`src/rtl/video_stream_mux.sv`:
```
// Frame-aligned Avalon-ST video input selector with an Avalon-MM control slave.
// One sink channel is forwarded through a small FIFO; channel changes take effect only between frames.
module video_stream_mux #(
  parameter int NUM_CH     = 2,
  parameter int DATA_W     = 16,
  parameter int FIFO_DEPTH = 4
) (
  input  logic                     clk,
  input  logic                     reset,
  input  logic                     chipselect,
  input  logic [1:0]               address,
  input  logic                     write,
  input  logic [31:0]              writedata,
  input  logic                     read,
  output logic [31:0]              readdata,
  input  logic [NUM_CH-1:0]        valid_in,
  output logic [NUM_CH-1:0]        ready_out,
  input  logic [NUM_CH*DATA_W-1:0] data_in,
  input  logic [NUM_CH-1:0]        startofpacket_in,
  input  logic [NUM_CH-1:0]        endofpacket_in,
  output logic                     valid_out,
  input  logic                     ready_in,
  output logic [DATA_W-1:0]        data_out,
  output logic                     startofpacket_out,
  output logic                     endofpacket_out
);

  localparam int CH_W  = (NUM_CH > 1) ? $clog2(NUM_CH) : 1;
  localparam int PTR_W = $clog2(FIFO_DEPTH);
  localparam int ENT_W = DATA_W + 2;
  localparam logic [3:0]     NUM_CH_L = 4'(NUM_CH);
  localparam logic [PTR_W:0] DEPTH_L  = (PTR_W + 1)'(FIFO_DEPTH);

  typedef enum logic {IDLE = 1'b0, PASS = 1'b1} state_t;

  state_t              state_r, state_next_s;
  logic [CH_W-1:0]     active_r;
  logic [3:0]          sel_r;
  logic                drop_r, enable_r, bad_sel_r, run_r;
  logic [31:0]         frame_cnt_r, readdata_r;
  logic [ENT_W-1:0]    mem_r [FIFO_DEPTH];
  logic [PTR_W:0]      wr_ptr_r, rd_ptr_r, count_s;
  logic                full_s, empty_s, push_s, pop_s, acc_s, load_s, sel_ready_s;
  logic                valid_a_s, sop_a_s, eop_a_s, wr_s, rd_s, pending_s;
  logic [DATA_W-1:0]   data_a_s;
  logic [ENT_W-1:0]    head_s;
  logic [3:0]          active_ext_s;

  assign count_s      = wr_ptr_r - rd_ptr_r;
  assign full_s       = (count_s == DEPTH_L);
  assign empty_s      = (count_s == {(PTR_W + 1){1'b0}});
  assign valid_a_s    = valid_in[active_r];
  assign sop_a_s      = startofpacket_in[active_r];
  assign eop_a_s      = endofpacket_in[active_r];
  assign data_a_s     = data_in[active_r*DATA_W +: DATA_W];
  assign head_s       = mem_r[rd_ptr_r[PTR_W-1:0]];
  assign acc_s        = valid_a_s & sel_ready_s;
  assign pop_s        = ~empty_s & ready_in;
  assign wr_s         = chipselect & write;
  assign rd_s         = chipselect & read;
  assign active_ext_s = 4'(active_r);
  assign pending_s    = (sel_r != active_ext_s);
  assign readdata     = readdata_r;

  // Ready of the selected channel; run_r keeps every ready low until the first clock after reset
  always_comb begin
    sel_ready_s = 1'b0;
    if (!run_r) begin
      sel_ready_s = 1'b0;
    end else if (state_r == PASS) begin
      sel_ready_s = ~full_s;
    end else begin
      sel_ready_s = enable_r & ~full_s;
    end
  end

  // Per-channel ready: selected channel follows the FSM, others accept-and-drop or stall
  always_comb begin
    ready_out = {NUM_CH{1'b0}};
    for (int k = 0; k < NUM_CH; k++) begin
      if (CH_W'(k) == active_r) begin
        ready_out[k] = sel_ready_s;
      end else begin
        ready_out[k] = drop_r & run_r;
      end
    end
  end

  // Frame FSM next state and push decision; beats outside a frame are discarded until an SOP
  always_comb begin
    state_next_s = state_r;
    push_s       = 1'b0;
    case (state_r)
      IDLE: begin
        if (acc_s && sop_a_s && enable_r) begin
          push_s       = 1'b1;
          state_next_s = eop_a_s ? IDLE : PASS;
        end else begin
          state_next_s = IDLE;
        end
      end
      PASS: begin
        if (acc_s) begin
          push_s       = 1'b1;
          state_next_s = eop_a_s ? IDLE : PASS;
        end else begin
          state_next_s = PASS;
        end
      end
      default: state_next_s = IDLE;
    endcase
  end

  assign load_s = (state_next_s == IDLE);

  // FSM state, active channel (reloaded whenever the next cycle is between frames)
  always_ff @(posedge clk or negedge reset) begin
    if (!reset) begin
      state_r  <= IDLE;
      active_r <= {CH_W{1'b0}};
      run_r    <= 1'b0;
    end else begin
      state_r <= state_next_s;
      run_r   <= 1'b1;
      if (load_s) active_r <= sel_r[CH_W-1:0];
    end
  end

  // Control register and bad_sel sticky flag
  always_ff @(posedge clk or negedge reset) begin
    if (!reset) begin
      sel_r     <= 4'd0;
      drop_r    <= 1'b0;
      enable_r  <= 1'b1;
      bad_sel_r <= 1'b0;
    end else if (wr_s && address == 2'd0) begin
      drop_r   <= writedata[8];
      enable_r <= writedata[31];
      if (writedata[3:0] < NUM_CH_L) sel_r <= writedata[3:0];
      else bad_sel_r <= 1'b1;
    end else if (wr_s && address == 2'd1) begin
      bad_sel_r <= 1'b0;
    end
  end

  // Frame counter: counts EOP beats leaving the source; a CSR write takes priority
  always_ff @(posedge clk or negedge reset) begin
    if (!reset) begin
      frame_cnt_r <= 32'd0;
    end else if (wr_s && address == 2'd2) begin
      frame_cnt_r <= 32'd0;
    end else if (pop_s && head_s[DATA_W]) begin
      frame_cnt_r <= frame_cnt_r + 32'd1;
    end
  end

  // FIFO pointers; one spare bit distinguishes full from empty
  always_ff @(posedge clk or negedge reset) begin
    if (!reset) begin
      wr_ptr_r <= {(PTR_W + 1){1'b0}};
      rd_ptr_r <= {(PTR_W + 1){1'b0}};
    end else begin
      if (push_s) wr_ptr_r <= wr_ptr_r + 1'b1;
      if (pop_s)  rd_ptr_r <= rd_ptr_r + 1'b1;
    end
  end

  // FIFO storage {sop, eop, data}; contents are don't-care while empty
  always_ff @(posedge clk) begin
    if (push_s) mem_r[wr_ptr_r[PTR_W-1:0]] <= {sop_a_s, eop_a_s, data_a_s};
  end

  // Registered read port, latency 1
  always_ff @(posedge clk or negedge reset) begin
    if (!reset) begin
      readdata_r <= 32'd0;
    end else if (rd_s) begin
      case (address)
        2'd0:    readdata_r <= {enable_r, 22'd0, drop_r, 4'd0, sel_r};
        2'd1:    readdata_r <= {21'd0, bad_sel_r, pending_s, (state_r == PASS), 4'd0, active_ext_s};
        2'd2:    readdata_r <= frame_cnt_r;
        2'd3:    readdata_r <= 32'(count_s);
        default: readdata_r <= 32'd0;
      endcase
    end
  end

  // Source port shows the FIFO head, forced to zero while empty
  always_comb begin
    valid_out = ~empty_s;
    if (empty_s) begin
      data_out          = {DATA_W{1'b0}};
      startofpacket_out = 1'b0;
      endofpacket_out   = 1'b0;
    end else begin
      data_out          = head_s[DATA_W-1:0];
      startofpacket_out = head_s[DATA_W+1];
      endofpacket_out   = head_s[DATA_W];
    end
  end

endmodule

```
`config.mk`:
```
export PLATFORM = ihp-sg13g2
export DESIGN_NAME = video_stream_mux
export DESIGN_NICKNAME = d
export VERILOG_FILES = /design/src/rtl/video_stream_mux.sv
export SDC_FILE = /design/constraint.sdc
export NUM_CORES = 1
export LEC_CHECK = 0
export BUFFER_PORTS_ARGS = -buffer_cell sg13g2_buf_2
export CAP_MARGIN = 20
export CORE_ASPECT_RATIO = 0.75
export CORE_MARGIN = 24
export CORE_UTILIZATION = 35
export DETAILED_ROUTE_END_ITERATION = 10
export PLACE_DENSITY = 0.63
export REMOVE_ABC_BUFFERS = 1
export SYNTH_ARGS = -nofsm -noshare
export SYNTH_HDL_FRONTEND = slang
export SYNTH_SLANG_ARGS = --single-unit
```
`constraint.sdc`:
```
create_clock -name clk -period 1.6 [get_ports clk]
set_clock_uncertainty 0.15 [all_clocks]
set_input_delay 0.48 -clock clk [delete_from_list [all_inputs] [get_ports clk]]
set_output_delay 0.48 -clock clk [all_outputs]
set_load 0.005 [all_outputs]
```
==> impl_results.md <==
- Run status: complete, but fails checks
- Failing checks: fanout limit, setup timing
- Setup WS post-layout: -0.3272 ns
- Starting Density: 36.02%
- Number of H-tree levels: 5
- Max-cap violation count: 0
- Final net count: 1,020
- Most frequent CP cell: buf_2
- Standard cell core area: 37,840 µm²
- Class of the tightest hold or removal check: in -> reg
- HPWL after detailed placement: 19,770 µm
- Height of the chip: 218.9 µm
- Hold_buf cts: 0
- Initial antenna violation count: 0
- Final period utilization: 120.5%
- CP Data Required Time: 0.97 ns
- Number of iterations in the first detailed-routing pass: 4
- Mean cell area of the mapped netlist: 21.57 µm²
- Synth top area share: 54.63%
- Flip-flop and latch count after synthesis: 152
- Layout Cell Area excl Fill: 17,630 µm²
- Crit path capture type: primary output
- Total Die Area: 60,390 µm²
- Share of final-layout standard cells stronger than drive strength 1: roughly a quarter
- Number of design rule violations left after detail routing: 0
- First-pass GRT wire length: 39,600 µm
- Share of synthesized area occupied by flip-flops and latches: 54.63%
- Buffer depth of the longest clock path: 3
- Relative max-transition margin: 90.72%
- Filler-free cell count of the finished design: roughly 950
- Vias: 5,381
- Max stage delay on crit path: about 0.24 ns
- Number of max-fanout violations in the final report: 1
- Finished Core Util: between 40% and 50%
- Critical Path Start Type: flop
- Hold Fails Final Rpt: 0
- Row Count: 44
- Number of failing setup endpoints in the final timing report: 24
- Area of all sequential standard cells: about 7500 µm²
- Crit path max fanout: 3
- Synth Instances: 632
- Latest clock arrival within the worst-skew pair: approximately 0.37 ns
- Via count normalized by instance count: 5.676
- Cell type of the slowest stage on the worst timing path: nor4_2
- Post-Syn Area: around 14,000 µm²
- # port buffers: 104
- Worst vdd rail ir drop: ~0.008 V
- Register clock-pin slew on the reported worst setup and hold paths: 0.02 ns
- Static leakage: 1390 nW
- Num CTS Buffers: roughly 50
- Count of routing violations after the opening detailed-route iteration: 179
- Slew at the pin closest to its max-slew limit: 0.2326 ns
- Number of library cell types mapped by synthesis: 35
- Post-Route Setup TNS: -6.045 ns
- Ordered cell list for the critical path: xnor2_1 -> nor4_2 -> buf_2 -> nor3_2 -> a21oi_1 -> nor2b_1 -> buf_2
- Die W: approximately 280 µm
- Crit path kind: reg -> out
- Final Wtd Congestion: 0.4843
- TritonCTS clock tree: done
- Layout area overhead: 29.30%
- Root buffer cell: buf_8
- Timing-limited maximum frequency: 518.9 MHz
- Number of tap cells added at floorplan: 0
- Max-slew violation total from the final report: 0
- Vias in the first global route: 5,857
- Unrepaired setup endpoints after global routing: yes
- Area of the multi-input gates: 5412 µm²
- Primary flip-flop cell chosen by synthesis mapping: dfrbpq_1
- Worst-case hold slack: 0.1031 ns
- Antenna Violating Nets Remaining: 0
- Time the worst path needs with I/O delays and setup: a little under 2 ns
- Filler Cell Count: 2,188
- Dominant cell type by area after synthesis: dfrbpq_1
- Power density of the placed cells: a little under 900 nW/µm²
- Drt total wl: 25,770 µm
- Diode count: 0
- Remaining Overflow, GRT: 0
- Clock sinks: 152
- GR Util All Layers: 5.648%
- Yosys warning count: 1
- Top post-synthesis cells by area: dfrbpq_1, mux2_1, mux4_1
- Average detailed-routed wire length per instance: 27.18 µm
- I/O pin total: 131
- Maximum number of pins on one net before global-route repair: 17
- Worst Path Arrival: around 1.3 ns
- Post-DP Area: 15,600 µm²
- Cell total after placement: 870
power breakdown:
group          switching (mW)  total (mW)  internal [mW]
logic                    1.56        4.14           2.58
registers               0.385        7.00           6.61
clock network            1.29        4.27           2.98
critical path, delay by kind of cell (launching register included):
family	cells	cell delay, ns
simple gates	3	0.31
flops	1	0.18
buf+inv	2	0.22
xor+xnor	1	0.14
compound gates	1	0.07
worst paths after layout:
path | from | end | slack, ns | cells past startpoint
hold reg to reg | readdata[2] | readdata[2] | 0.13 | 2
min in group asynchronous | reset | readdata[13] | 0.22 | 1
hold / removal | writedata[31] | enable_r | 0.10 | 2
max in group asynchronous | reset | frame_cnt_r[6] | 0.72 | 3
setup reg to reg | rd_ptr_r[0] | frame_cnt_r[20] | -0.01 | 10
setup / recovery | rd_ptr_r[2] | ready_out[0] | -0.33 | 7
layer usage:
metal	wire length [µm]	vias up	part of all wire, %	GRT usage (%)
Metal3	11580	41	45	9.696
Metal4	213	0	0.83	0
Metal5	0	-	0	0
Metal1	-	2943	-	-
Metal2	13980	2397	54	13.24
kinds of logic after synthesis:
family	share of synthesized area, %
flops	54.63
compound gates	5.809
mux	18.89
buf+inv	5.724
simple gates	12.55
other cells	0.05325
xor+xnor	2.343
layout make-up:
type / instances / area share (%)
clock inverter: 8 / 0.2471
clock buffer: 49 / 8.534
inverter: 38 / 1.174
tie: 73 / 3.006
multi-input combinational: 396 / 30.71
timing repair buffer: 232 / 14.04
sequential: 152 / 42.29
placed cells by master (no fill, tap or decap), drive strengths merged:
| cell type | n |
|---|---|
| nand2b | 5 |
| and3 | 4 |
| or3 | 13 |
| mux4 | 19 |
| or2 | 1 |
| a22oi | 30 |
| nor3 | 11 |
| nand2 | 23 |
| dfrbpq | 152 |
| nand4 | 18 |
| a221oi | 1 |
| buf | 281 |
| nor4 | 5 |
| or4 | 7 |
| nor2b | 12 |
| nor2 | 38 |
| and2 | 26 |
| xnor2 | 8 |
| xor2 | 14 |
| tiehi | 73 |
| a21oi | 21 |
| mux2 | 102 |
| o21ai | 24 |
| nand3 | 12 |
| inv | 46 |
| and4 | 2 |
registers in the layout, summed over array words and instances, names as in the netlist:
register and cells:
mem_r 72, frame_cnt_r 32, readdata 32, sel_r 4
rd_ptr_r 3, wr_ptr_r 3, active_r 1, bad_sel_r 1
drop_r 1, enable_r 1, run_r 1, state_r 1
cell usage after synthesis, types with 8 or more instances:
cell type	number
or3_1	12
inv_1	38
and2_1	26
nor2b_1	12
dfrbpq_1	152
xnor2_1	8
nand3_1	12
mux2_1	102
buf_8	10
buf_1	21
buf_2	9
a21oi_1	13
o21ai_1	24
nand2_1	23
mux4_1	19
nor2_1	37
nand4_1	18
a21oi_2	8
xor2_1	14
a22oi_1	30
through the flow:
stage	power, mW	worst slack [ns]
2_1_floorplan	9.224	-1.301
3_3_place_gp	10.64	-0.1802
3_5_place_dp	10.70	-0.1972
4_1_cts	15.30	-0.3688
5_1_grt	16.09	-0.4627
6_report	15.41	-0.3272
what timing repair did:
item | CTS | global route
pin swaps | 8 | 17
resized for setup | 16 | 28
endpoints found under the setup margin | 79 | 108
setup buffers | 10 | 13
(Power assumes the default switching activity.)
